`config.mk`:
```
export PLATFORM = asap7
export DESIGN_NAME = v_hier_subarray_flat
export DESIGN_NICKNAME = d
export VERILOG_FILES = /design/src/rtl/v_hier_pkg.sv /design/src/rtl/v_hier_subarray_if.sv /design/src/rtl/v_hier_subcell.sv /design/src/rtl/v_hier_subarray.sv /design/src/flat_wrapper.sv
export SDC_FILE = /design/constraint.sdc
export NUM_CORES = 1
export LEC_CHECK = 0
export ABC_AREA = 0
export BUFFER_PORTS_ARGS = -buffer_cell BUFx2_ASAP7_75t_R
export CAP_MARGIN = 20
export CORE_MARGIN = 2
export CORE_UTILIZATION = 30
export CORNER = BC
export DETAILED_ROUTE_END_ITERATION = 8
export PLACE_DENSITY = 0.61
export SLEW_MARGIN = 20
export SYNTH_ARGS = -nofsm -noshare
export SYNTH_HDL_FRONTEND = slang
export SYNTH_SLANG_ARGS = --single-unit
```
`constraint.sdc`:
```
# times in ps, capacitances in fF
create_clock -name clk -period 180 [get_ports clk]
set_input_delay 36 -clock clk [delete_from_list [all_inputs] [get_ports clk]]
set_output_delay 36 -clock clk [all_outputs]
set_load 3 [all_outputs]
```
`src/rtl/v_hier_pkg.sv`:
```
// Shared definitions for the v_hier data leaf.
//   mode_t    : 2-bit operating mode of the sub-array
//   MODE_*    : encodings for pass, invert, hold and tie
package v_hier_pkg;

    typedef logic [1:0] mode_t;

    localparam mode_t MODE_PASS = 2'd0;
    localparam mode_t MODE_INV  = 2'd1;
    localparam mode_t MODE_HOLD = 2'd2;
    localparam mode_t MODE_TIE  = 2'd3;

endpackage

```
`src/rtl/v_hier_subarray_if.sv`:
```
// Bus bundle between the hierarchy top (master) and the v_hier_subarray
// data leaf (slave).
//   avec/en/mode/clr : master -> leaf, sample data, sample valid, mode, counter clear
//   qvec/qvalid      : leaf -> master, last pipeline stage data and valid
//   chg_cnt          : leaf -> master, saturating count of valid output changes
interface v_hier_subarray_if
    import v_hier_pkg::*;
#(
    parameter int WIDTH = 4,
    parameter int CNTW  = 8
);
    logic [WIDTH-1:0] avec;
    logic             en;
    mode_t            mode;
    logic             clr;
    logic [WIDTH-1:0] qvec;
    logic             qvalid;
    logic [CNTW-1:0]  chg_cnt;

    modport master (
        output avec, en, mode, clr,
        input  qvec, qvalid, chg_cnt
    );

    modport slave (
        input  avec, en, mode, clr,
        output qvec, qvalid, chg_cnt
    );
endinterface

```
`src/rtl/v_hier_subcell.sv`:
```
// One channel of the sub-array: a DEPTH-stage 1-bit shift register.
//   clk, reset : clock and asynchronous active-high reset
//   advance    : shift enable; when low every stage keeps its value
//   d          : bit loaded into stage 0 on an advancing edge
//   pre        : bit that the last stage will load on the next advancing edge
//   q          : last stage
module v_hier_subcell #(
    parameter int DEPTH = 2
) (
    input  logic clk,
    input  logic reset,
    input  logic advance,
    input  logic d,
    output logic pre,
    output logic q
);
    logic [DEPTH-1:0] stage_reg;

    always_ff @(posedge clk or posedge reset) begin
        if (reset) begin
            stage_reg <= '0;
        end else if (advance) begin
            for (int k = DEPTH - 1; k > 0; k--) begin
                stage_reg[k] <= stage_reg[k-1];
            end
            stage_reg[0] <= d;
        end
    end

    // With a single stage the last stage is fed straight from d.
    generate
        if (DEPTH == 1) begin : g_pre_d
            assign pre = d;
        end else begin : g_pre_stage
            assign pre = stage_reg[DEPTH-2];
        end
    endgenerate

    assign q = stage_reg[DEPTH-1];
endmodule

```
`src/rtl/v_hier_subarray.sv`:
```
// Parametrised data leaf: WIDTH channels, each a DEPTH-stage registered
// pipeline, with a mode mux in front, a valid pipe alongside and a
// saturating counter of valid output changes.
//   clk, reset : clock and asynchronous active-high reset
//   bus        : slave side of v_hier_subarray_if (avec, en, mode, clr in;
//                qvec, qvalid, chg_cnt out)
module v_hier_subarray
    import v_hier_pkg::*;
#(
    parameter int               WIDTH   = 4,
    parameter int               DEPTH   = 2,
    parameter int               CNTW    = 8,
    parameter logic [WIDTH-1:0] TIE_VAL = {WIDTH{1'b1}}
) (
    input  logic               clk,
    input  logic               reset,
    v_hier_subarray_if.slave   bus
);
    localparam logic [CNTW-1:0] CNT_MAX = '1;

    logic             advance;
    logic [WIDTH-1:0] stage0_d;
    logic [WIDTH-1:0] pre_d;
    logic [WIDTH-1:0] q_d;
    logic [DEPTH-1:0] valid_reg;
    logic             pre_valid;
    logic [CNTW-1:0]  cnt_reg;
    logic [CNTW-1:0]  cnt_next;

    // HOLD freezes everything; the other modes only pick what enters stage 0.
    always_comb begin
        advance  = (bus.mode != MODE_HOLD);
        stage0_d = bus.avec;
        case (bus.mode)
            MODE_INV: stage0_d = ~bus.avec;
            MODE_TIE: stage0_d = TIE_VAL;
            default:  stage0_d = bus.avec;
        endcase
    end

    // Channel 0 is connected by name and channel 2 by position so the
    // hierarchy parser sees both styles.
    generate
        for (genvar gi = 0; gi < WIDTH; gi++) begin : g_ch
            if (gi == 2) begin : g_positional
                v_hier_subcell #(DEPTH) u_cell (clk, reset, advance, stage0_d[gi], pre_d[gi], q_d[gi]);
            end else begin : g_named
                v_hier_subcell #(.DEPTH(DEPTH)) u_cell (
                    .clk     (clk),
                    .reset   (reset),
                    .advance (advance),
                    .d       (stage0_d[gi]),
                    .pre     (pre_d[gi]),
                    .q       (q_d[gi])
                );
            end
        end
    endgenerate

    always_ff @(posedge clk or posedge reset) begin
        if (reset) begin
            valid_reg <= '0;
        end else if (advance) begin
            for (int k = DEPTH - 1; k > 0; k--) begin
                valid_reg[k] <= valid_reg[k-1];
            end
            valid_reg[0] <= bus.en;
        end
    end

    generate
        if (DEPTH == 1) begin : g_pre_valid_en
            assign pre_valid = bus.en;
        end else begin : g_pre_valid_stage
            assign pre_valid = valid_reg[DEPTH-2];
        end
    endgenerate

    // Count an edge where a valid sample replaces a different qvec value.
    always_comb begin
        cnt_next = cnt_reg;
        if (bus.clr) begin
            cnt_next = '0;
        end else if (advance && pre_valid && (pre_d != q_d) && (cnt_reg != CNT_MAX)) begin
            cnt_next = cnt_reg + 1'b1;
        end
    end

    always_ff @(posedge clk or posedge reset) begin
        if (reset) begin
            cnt_reg <= '0;
        end else begin
            cnt_reg <= cnt_next;
        end
    end

    assign bus.qvec    = q_d;
    assign bus.qvalid  = valid_reg[DEPTH-1];
    assign bus.chg_cnt = cnt_reg;
endmodule

```
`src/flat_wrapper.sv`:
```
// flat-port wrapper written by rule: the top's interface ports become plain ports
module v_hier_subarray_flat import v_hier_pkg::*;
#(
    parameter int               WIDTH   = 4,
    parameter int               DEPTH   = 2,
    parameter int               CNTW    = 8,
    parameter logic [WIDTH-1:0] TIE_VAL = {WIDTH{1'b1}}
)
  (clk, reset, bus_avec, bus_en, bus_mode, bus_clr, bus_qvec, bus_qvalid, bus_chg_cnt);
  v_hier_subarray_if #(.WIDTH(WIDTH), .CNTW(CNTW)) bus_i ();
  input  logic clk;
  input  logic reset;
  input wire logic [$bits(bus_i.avec)-1:0] bus_avec;
  input wire logic [$bits(bus_i.en)-1:0] bus_en;
  input wire logic [$bits(bus_i.mode)-1:0] bus_mode;
  input wire logic [$bits(bus_i.clr)-1:0] bus_clr;
  output wire logic [$bits(bus_i.qvec)-1:0] bus_qvec;
  output wire logic [$bits(bus_i.qvalid)-1:0] bus_qvalid;
  output wire logic [$bits(bus_i.chg_cnt)-1:0] bus_chg_cnt;
  assign bus_i.avec = bus_avec;
  assign bus_i.en = bus_en;
  assign bus_i.mode = bus_mode;
  assign bus_i.clr = bus_clr;
  assign bus_qvec = bus_i.qvec;
  assign bus_qvalid = bus_i.qvalid;
  assign bus_chg_cnt = bus_i.chg_cnt;
  v_hier_subarray #(.WIDTH(WIDTH), .DEPTH(DEPTH), .CNTW(CNTW), .TIE_VAL(TIE_VAL)) u_core (.clk(clk), .reset(reset), .bus(bus_i));
endmodule
```
==> results of run 1 <==
-- kinds of logic (layout without fill, tap and decap cells) --
| kind of cell | Yosys count | count (layout) | share of synthesized area |
|---|---|---|---|
| buf+inv | 24 | 55 | 0.0832 |
| xor+xnor | 10 | 10 | 0.109 |
| other cells | 1 | 18 | 0.00297 |
| compound gates | 18 | 18 | 0.148 |
| simple gates | 28 | 28 | 0.194 |
| flops | 18 | 18 | 0.463 |
-- worst max-delay path: stages (launching register included) --
cell and delay (ps):
DFFASRHQNx1 48, XOR2x2 22, OR4x2 37, NAND2x1 20, XNOR2x2 24, AND2x2 14
-- how the worst max path moves through the flow --
| stage | from | to | cells past startpoint |
|---|---|---|---|
| finish | u_core.g_ch[3].g_named.u_cell.stage_reg[0] | u_core.bus.chg_cnt[0] | 5 |
| global route | u_core.g_ch[3].g_named.u_cell.stage_reg[0] | u_core.bus.chg_cnt[0] | 5 |
| CTS | u_core.g_ch[3].g_named.u_cell.stage_reg[0] | u_core.bus.chg_cnt[0] | 5 |
| detailed placement | u_core.g_ch[3].g_named.u_cell.stage_reg[0] | u_core.bus.chg_cnt[0] | 5 |
| global placement | u_core.g_ch[3].g_named.u_cell.stage_reg[0] | u_core.bus.chg_cnt[0] | 5 |
| floorplan | u_core.bus.chg_cnt[2] | u_core.bus.chg_cnt[2] | 5 |
-- layer usage --
| layer | track usage | share of wire | up-vias |
|---|---|---|---|
| M3 | 0.0644 | 0.48 | 63 |
| M4 | 0.0180 | 0.095 | 10 |
| M5 | 0.00438 | 0.016 | 0 |
| M1 | - | - | 400 |
| M6 | 0 | 0 | 0 |
| M2 | 0.0660 | 0.40 | 582 |
| M7 | 0 | 0 | - |
-- synthesized netlist by cell type, drive strengths merged --
cell type  count  area share
OA211          1      0.0079
AOI22          4       0.040
OR5            2       0.016
NAND2          6       0.040
OA21           9       0.062
OA221          1       0.016
AND2           4       0.024
NAND3          1       0.011
OAI21          1      0.0079
AND4           1      0.0079
AND3           4       0.025
NOR3           1       0.011
OR4            4       0.031
XOR2           4       0.044
NOR2           1      0.0059
AO21           1      0.0059
OR2            1      0.0059
DFFASRHQN     18        0.46
AOI21          1      0.0079
TIEHI          1      0.0030
XNOR2          6       0.065
OR3            3       0.018
BUF            5       0.026
INV           19       0.057
-- area by class of cell --
| type | instances | area (um^2) |
|---|---|---|
| flip-flops and latches | 18 | 6.82 |
| repair buffers | 33 | 2.57 |
| tie cells | 18 | 0.787 |
| fillers | 245 | 27.3 |
| well taps | 50 | 1.46 |
| inverters | 19 | 0.846 |
| multi-input cells | 56 | 6.63 |
| clock buffers | 3 | 0.219 |
-- power by group --
part	leakage [nW]	internal (mW)	switching (mW)
Clock	0.130	0.0228	0.0445
Sequential	2.04	0.124	0.00709
Combinational	7.92	0.0533	0.0529
Total	10.1	0.201	0.104
==> flow_summary.toml, run 1 <==
[run_status]
status = "finished clean"

[floorplan]
start_util = 0.316
coreArea_um2 = 46.7
die-height_um = 11.0
rows = 25
die_w_um = 11.0
ios = 23
die_area_um2 = 121

[clocking]
htreeDepth = 1
cts_buffers = 3
cts_tree = "built"
cts-resized-gates = 0
clk-insertion-delay-late_ps = 32
cts-root-buf = "BUFx2"
clockBufferDepth = 2
hold_buffers = 0
clock_sink_count = 18
clk_pin_slew_ps = 22
postCtsSetupBuffers = 0

[power]
p_total_uw = 305
vdd_drop_max_uv = 2850
power_density_nw_per_um2 = 15800
cellLeakagePower_nw = 10.1

[route]
wl_m2_um = 121
m3_wirelength_um = 147
drc_errors = 0
ant_nets = 0
via_per_inst = 5.36
dr_wl_m4_um = 29
wl_per_cell_um = 1.54
drt-initial-drc-count = 15
first_pass_iters = 2
vias = 1055
wl_um = 304

[placed_design]
post-dp-hpwl_um = 251
port_buffers = 22
pre_cts_ws_ps = 5.32
dpl.cell_count = 194
gp_routability_congestion = 0.524
placed_area_um2 = 19.1

[global_route]
grt_max_degree = 19
grt_usage = 0.0316
grt_overflow = 0
grt_pass1_wl_um = 500
grt_pass1_vias = 1061

[worst_setup_path]
cp-end-kind = "register"
worst_ep_required_time_ps = 201
worstReg2RegStart = "u_core.g_ch[3].g_named.u_cell.stage_reg[0]"
start_kind = "register"
cp_max_fo = 4
critical_path_class = "reg -> reg"
timing.critical_path.arrival_ps = 199
rr_worst_depth = 5
r2r-end = "u_core.bus.chg_cnt[0]"
timing.reg2reg.setup_slack_ps = 2

[timing]
finalCriticalPeriod_ps = 178
tightest_slew_ps = 111
timing.final.crit_share = 0.990
clock.fmax_mhz = 5610
fin_ws_ps = 1.76
hold_viol = 0
holdWs_ps = 11.3
rsz0062_at_grt = "yes"
setup_tns_ps = 0
setup_viol = 0
max_slew_margin = 0.652
drv_slew = 0
worst_clock_skew_ps = 2.04

[logic_synthesis]
synth_cells = 99
synthesis.area_um2 = 14.7
ys_warn_count = 1
yosysSeqAreaShare = 0.463
synth.ff_latch_count = 18
synth_area_per_cell_um2 = 0.149
synth.distinct_cells = 29

[layout]
largest_reg_flops = 8
fin_util = 0.414
drive_gt1_frac = 0.469
area_growth_pct = 31.3
n_antenna_cell = 0
layout.nets = 159
layout_common_cells = "BUFx2 (25), INVx1 (18), DFFASRHQNx1 (18), TIEHIx1 (18), BUFx3 (11)"
layout.cells.non_filler = 197
mostFrequentLayoutCell = "BUFx2"
fin_area_um2 = 19.3

[min_path]
hold_path.class = "in -> reg"
min_path_cells = 2
holdCritStartpoint = "bus_clr"
worstHoldEndpoint = "u_core.bus.chg_cnt[7]"

[job]
drv_cap = 0
No activity file was read; power rests on OpenSTA's default activity.
==> run 2: changes to the inputs <==
--- a/config.mk
+++ b/config.mk
@@ -8,11 +8,13 @@
 export ABC_AREA = 0
 export BUFFER_PORTS_ARGS = -buffer_cell BUFx2_ASAP7_75t_R
 export CAP_MARGIN = 20
+export CELL_PAD_IN_SITES_DETAIL_PLACEMENT = 0
+export CELL_PAD_IN_SITES_GLOBAL_PLACEMENT = 1
 export CORE_MARGIN = 2
 export CORE_UTILIZATION = 30
 export CORNER = BC
 export DETAILED_ROUTE_END_ITERATION = 8
-export PLACE_DENSITY = 0.61
+export PLACE_DENSITY = 0.71
 export SLEW_MARGIN = 20
 export SYNTH_ARGS = -nofsm -noshare
 export SYNTH_HDL_FRONTEND = slang
==> flow_summary.toml, run 2 (same netlist as run 1, synthesis figures left out) <==
[run_status]
status = "finished with violations"
violations = "negative setup slack"

[job]
drv_cap = 0

[power]
vdd_drop_max_uv = 4720
cellLeakagePower_nw = 10.6
power_density_nw_per_um2 = 17100

[global_route]
grt_overflow = 0
grt_pass1_wl_um = 477
grt_max_degree = 19
grt_pass1_vias = 1007
grt_usage = 0.0303

[clocking]
cts_tree = "built"
clockBufferDepth = 2
cts_buffers = 3
clock_sink_count = 18
cts-root-buf = "BUFx2"
clk_pin_slew_ps = 25
hold_buffers = 0
htreeDepth = 1
clk-insertion-delay-late_ps = 34

[route]
ant_nets = 0
m3_wirelength_um = 149
dr_wl_m4_um = 28
wl_m2_um = 119
top_layer_used = "M5"
wl_per_cell_um = 1.55
via_per_inst = 5.24
wl_um = 309
drt-initial-drc-count = 11
vias = 1047
drc_errors = 0
first_pass_iters = 2

[floorplan]
ios = 23
die_w_um = 11.0
coreArea_um2 = 46.7
die-height_um = 11.0
start_util = 0.316
die_area_um2 = 121
rows = 25

[placed_design]
pre_cts_ws_ps = 4.88
post-dp-hpwl_um = 238
gp_routability_congestion = 0.528
port_buffers = 22

[layout]
layout_common_cells = "BUFx2 (25), INVx1 (18), DFFASRHQNx1 (18), TIEHIx1 (18), BUFx3 (13)"
n_antenna_cell = 0
nFillCells = 246
largest_reg_flops = 8
area_growth_pct = 34.9
regArea_um2 = 6.82
fin_util = 0.426
drive_gt1_frac = 0.493
layout.nets = 161
mostFrequentLayoutCell = "BUFx2"
multiInputGateArea_um2 = 6.82

[worst_setup_path]
worst_ep_required_time_ps = 201
critical_path_class = "reg -> reg"
start_kind = "register"
cp-end-kind = "register"
timing.critical_path.arrival_ps = 203
cp_max_fo = 4

[timing]
fin_ws_ps = -1.68
max_slew_margin = 0.629
drv_slew = 0
setup_viol = 2
tightest_slew_ps = 119
worst_clock_skew_ps = 3.19
clock.fmax_mhz = 5500
finalCriticalPeriod_ps = 182
hold_viol = 0
timing.final.crit_share = 1.01
rsz0062_at_grt = "yes"

[min_path]
hold_path.class = "in -> reg"
-- run 2: changes by cell type in the layout (fill, tap and decap cells not counted) --
| cell | delta |
|---|---|
| BUFx3 | +2 |
| NAND2x1 | -1 |
| BUFx8 | +1 |
| NAND3x1 | -1 |
| NAND2x2 | +1 |
| NAND3x2 | +1 |
-- run 2: worst paths after layout --
path                                                                  from                                    endpoint  slack, ps  depth (start not counted)
min reg2reg                                          u_core.bus.chg_cnt[7]                       u_core.bus.chg_cnt[7]         51                          2
max in group asynchronous                                            reset                       u_core.bus.chg_cnt[3]        133                          2
min                                                                bus_clr                       u_core.bus.chg_cnt[7]         10                          2
max                        u_core.g_ch[2].g_positional.u_cell.stage_reg[0]                       u_core.bus.chg_cnt[2]         -2                          5
max reg2reg                u_core.g_ch[2].g_positional.u_cell.stage_reg[0]                       u_core.bus.chg_cnt[2]         -2                          5
min in group asynchronous                                            reset  u_core.g_ch[0].g_named.u_cell.stage_reg[1]         26                          2
-- run 2: metrics by stage --
| step | cells | setup TNS [ps] | total power, mW | area [um^2] | hold slack [ps] |
|---|---|---|---|---|---|
| final | 200 | -2.11 | 0.339 | 19.9 | 10.3 |
| after global routing | 200 | -10.6 | 0.349 | 19.9 | 9.83 |
| after CTS | 198 | 0 | 0.336 | 19.5 | 9.69 |
| after detailed placement | 194 | 0 | 0.241 | 19.1 | 48.4 |
| after global placement | 194 | 0 | 0.241 | 19.1 | 47.9 |
| after floorplan | 116 | 0 | 0.215 | 15.5 | 30.0 |
-- run 2: report_power, final --
group / total, mW / switching (mW) / internal (mW)
Combinational: 0.111 / 0.0556 / 0.0554
Sequential: 0.132 / 0.00725 / 0.124
Clock: 0.0963 / 0.0488 / 0.0475
-- run 2: final cells by class --
type                            count  share of cell area
Clock buffer                        4              0.0198
Inverter                           19              0.0426
Multi-Input combinational cell     56               0.343
Sequential cell                    18               0.343
Tap cell                           50              0.0734
Tie cell                           18              0.0396
Timing Repair Buffer               35               0.138
-- run 2: worst max-delay path, stage by stage, from the launching register on --
cell and delay, ps:
DFFASRHQNx1 47, XOR2x2 23, OR4x2 42, AND4x2 21
XNOR2x2 20, AND2x2 14
-- run 2: metal layers --
layer | global-route usage | vias to the layer above
M1 | - | 404
M2 | 0.0625 | 584
M3 | 0.0566 | 48
M4 | 0.0207 | 11
M5 | 0.00809 | 0
M6 | 0 | 0
M7 | 0 | -
-- run 2: timing repair --
item / CTS / global route
setup buffers: 0 / 2
resized for setup: 0 / 2
endpoints found under the hold margin: 0 / 0
endpoints found under the setup margin: 0 / 4
==> run 3: changes to the inputs <==
--- a/config.mk
+++ b/config.mk
@@ -14,7 +14,7 @@
 export CORE_UTILIZATION = 30
 export CORNER = BC
 export DETAILED_ROUTE_END_ITERATION = 8
-export PLACE_DENSITY = 0.71
+export PLACE_DENSITY = 0.56
 export SLEW_MARGIN = 20
 export SYNTH_ARGS = -nofsm -noshare
 export SYNTH_HDL_FRONTEND = slang
==> constraint.sdc (replaced) <==
# times in ps, capacitances in fF
create_clock -name clk -period 230 [get_ports clk]
set_input_delay 46 -clock clk [delete_from_list [all_inputs] [get_ports clk]]
set_output_delay 46 -clock clk [all_outputs]
set_load 3 [all_outputs]
==> flow_summary.toml, run 3 (same netlist as run 1, synthesis figures left out) <==
[run_status]
status = "finished clean"

[layout]
n_antenna_cell = 0
area_growth_pct = 24.8
mostFrequentLayoutCell = "BUFx2"
largest_reg_flops = 8
drive_gt1_frac = 0.426
layout_common_cells = "BUFx2 (25), INVx1 (18), DFFASRHQNx1 (18), TIEHIx1 (18), OA21x2 (9)"
layout.nets = 148

[power]
intPower_uw = 151
vdd_drop_max_uv = 2480
p_total_uw = 233
swShare = 0.353
power_frac_clock = 0.236
sequentialPowerShare = 0.458
comb_power_share = 0.306
cellLeakagePower_nw = 8.96
power_switching_uw = 82.3
power_density_nw_per_um2 = 12700

[clocking]
cts-root-buf = "BUFx2"
htreeDepth = 1
cts_tree = "built"
hold_buffers = 0
clock_sink_count = 18
postCtsSetupBuffers = 0
clockBufferDepth = 2
cts-resized-gates = 0
clk_pin_slew_ps = 24
cts_buffers = 3
clk-insertion-delay-late_ps = 33

[worst_setup_path]
critical_path_class = "reg -> reg"
start_kind = "register"
timing.critical_path.arrival_ps = 213
worst_ep_required_time_ps = 251
cp_max_fo = 6
cp-end-kind = "register"

[floorplan]
coreArea_um2 = 46.7
die_w_um = 11.0
start_util = 0.316
rows = 25
die_area_um2 = 121
ios = 23
die-height_um = 11.0

[timing]
hold_viol = 0
max_slew_margin = 0.638
setup_viol = 0
timing.final.crit_share = 0.836
drv_slew = 0
finalCriticalPeriod_ps = 192
rsz0062_at_grt = "no"
worst_clock_skew_ps = 2.38
setup_tns_ps = 0
tightest_slew_ps = 116
clock.fmax_mhz = 5200

[placed_design]
port_buffers = 22
gp_routability_congestion = 0.506
post-dp-hpwl_um = 234

[route]
vias = 980
ant_nets = 0
via_per_inst = 5.27
first_pass_iters = 3
wl_per_cell_um = 1.59
drt-initial-drc-count = 10
wl_um = 296
drc_errors = 0

[global_route]
grt_overflow = 0
grt_usage = 0.0306
grt_pass1_wl_um = 466
grt_max_degree = 19
grt_pass1_vias = 910

[job]
drv_cap = 0

[min_path]
hold_path.class = "in -> reg"
==> run 3: final cells by class <==
cell class / instances / area (um^2)
clock buffers: 3 / 0.219
fillers: 267 / 28.3
inverters: 19 / 0.846
multi-input cells: 56 / 6.63
flip-flops and latches: 18 / 6.82
well taps: 50 / 1.46
tie cells: 18 / 0.787
repair buffers: 22 / 1.60
==> run 3: final timing paths <==
| kind | start | to | slack (ps) | cells past startpoint |
|---|---|---|---|---|
| setup reg to reg | u_core.bus.chg_cnt[2] | u_core.bus.chg_cnt[0] | 38 | 5 |
| hold / removal | bus_clr | u_core.bus.chg_cnt[7] | 20 | 2 |
| max in group asynchronous | reset | u_core.g_ch[2].g_positional.u_cell.stage_reg[1] | 173 | 2 |
| setup / recovery | u_core.bus.chg_cnt[2] | u_core.bus.chg_cnt[0] | 38 | 5 |
| min in group asynchronous | reset | u_core.g_ch[1].g_named.u_cell.stage_reg[1] | 36 | 2 |
| hold reg to reg | u_core.g_ch[0].g_named.u_cell.stage_reg[0] | u_core.g_ch[0].g_named.u_cell.stage_reg[0] | 44 | 1 |
==> run 3: through the flow <==
step | worst slack (ps) | std cells | area, um^2 | utilization | hold WS [ps]
6_report | 37.7 | 186 | 18.4 | 0.394 | 19.9
4_1_cts | 38.5 | 186 | 18.4 | 0.394 | 19.3
5_1_grt | 32.5 | 186 | 18.4 | 0.394 | 19.5
2_1_floorplan | 50.5 | 116 | 15.5 | - | 40.0
3_5_place_dp | 42.9 | 183 | 18.2 | 0.389 | 43.6
3_3_place_gp | 46.0 | 183 | 18.2 | 0.389 | 43.3
==> run 3: power groups by stage <==
stage,Sequential (mW),Combinational [mW],Clock (mW)
floorplan,0.108,0.0603,0
global placement,0.109,0.0717,0
detailed placement,0.109,0.0721,0
CTS,0.107,0.0723,0.0561
global route,0.107,0.0750,0.0588
finish,0.107,0.0713,0.0551
==> run 3: critical path, stage by stage, from the launching register on <==
cell and delay, ps:
DFFASRHQNx1 58, OR5x1 38, OA221x2 28, NAND2x1 17, XNOR2x2 25, AND2x2 14
==> run 3: per-layer routing <==
| metal | GRT usage | part of all wire | wire [um] |
|---|---|---|---|
| M7 | 0 | 0 | 0 |
| M6 | 0 | 0 | 0 |
| M5 | 0.0128 | 0.041 | 12 |
| M4 | 0.0154 | 0.064 | 19 |
| M3 | 0.0576 | 0.47 | 138 |
| M2 | 0.0635 | 0.42 | 125 |
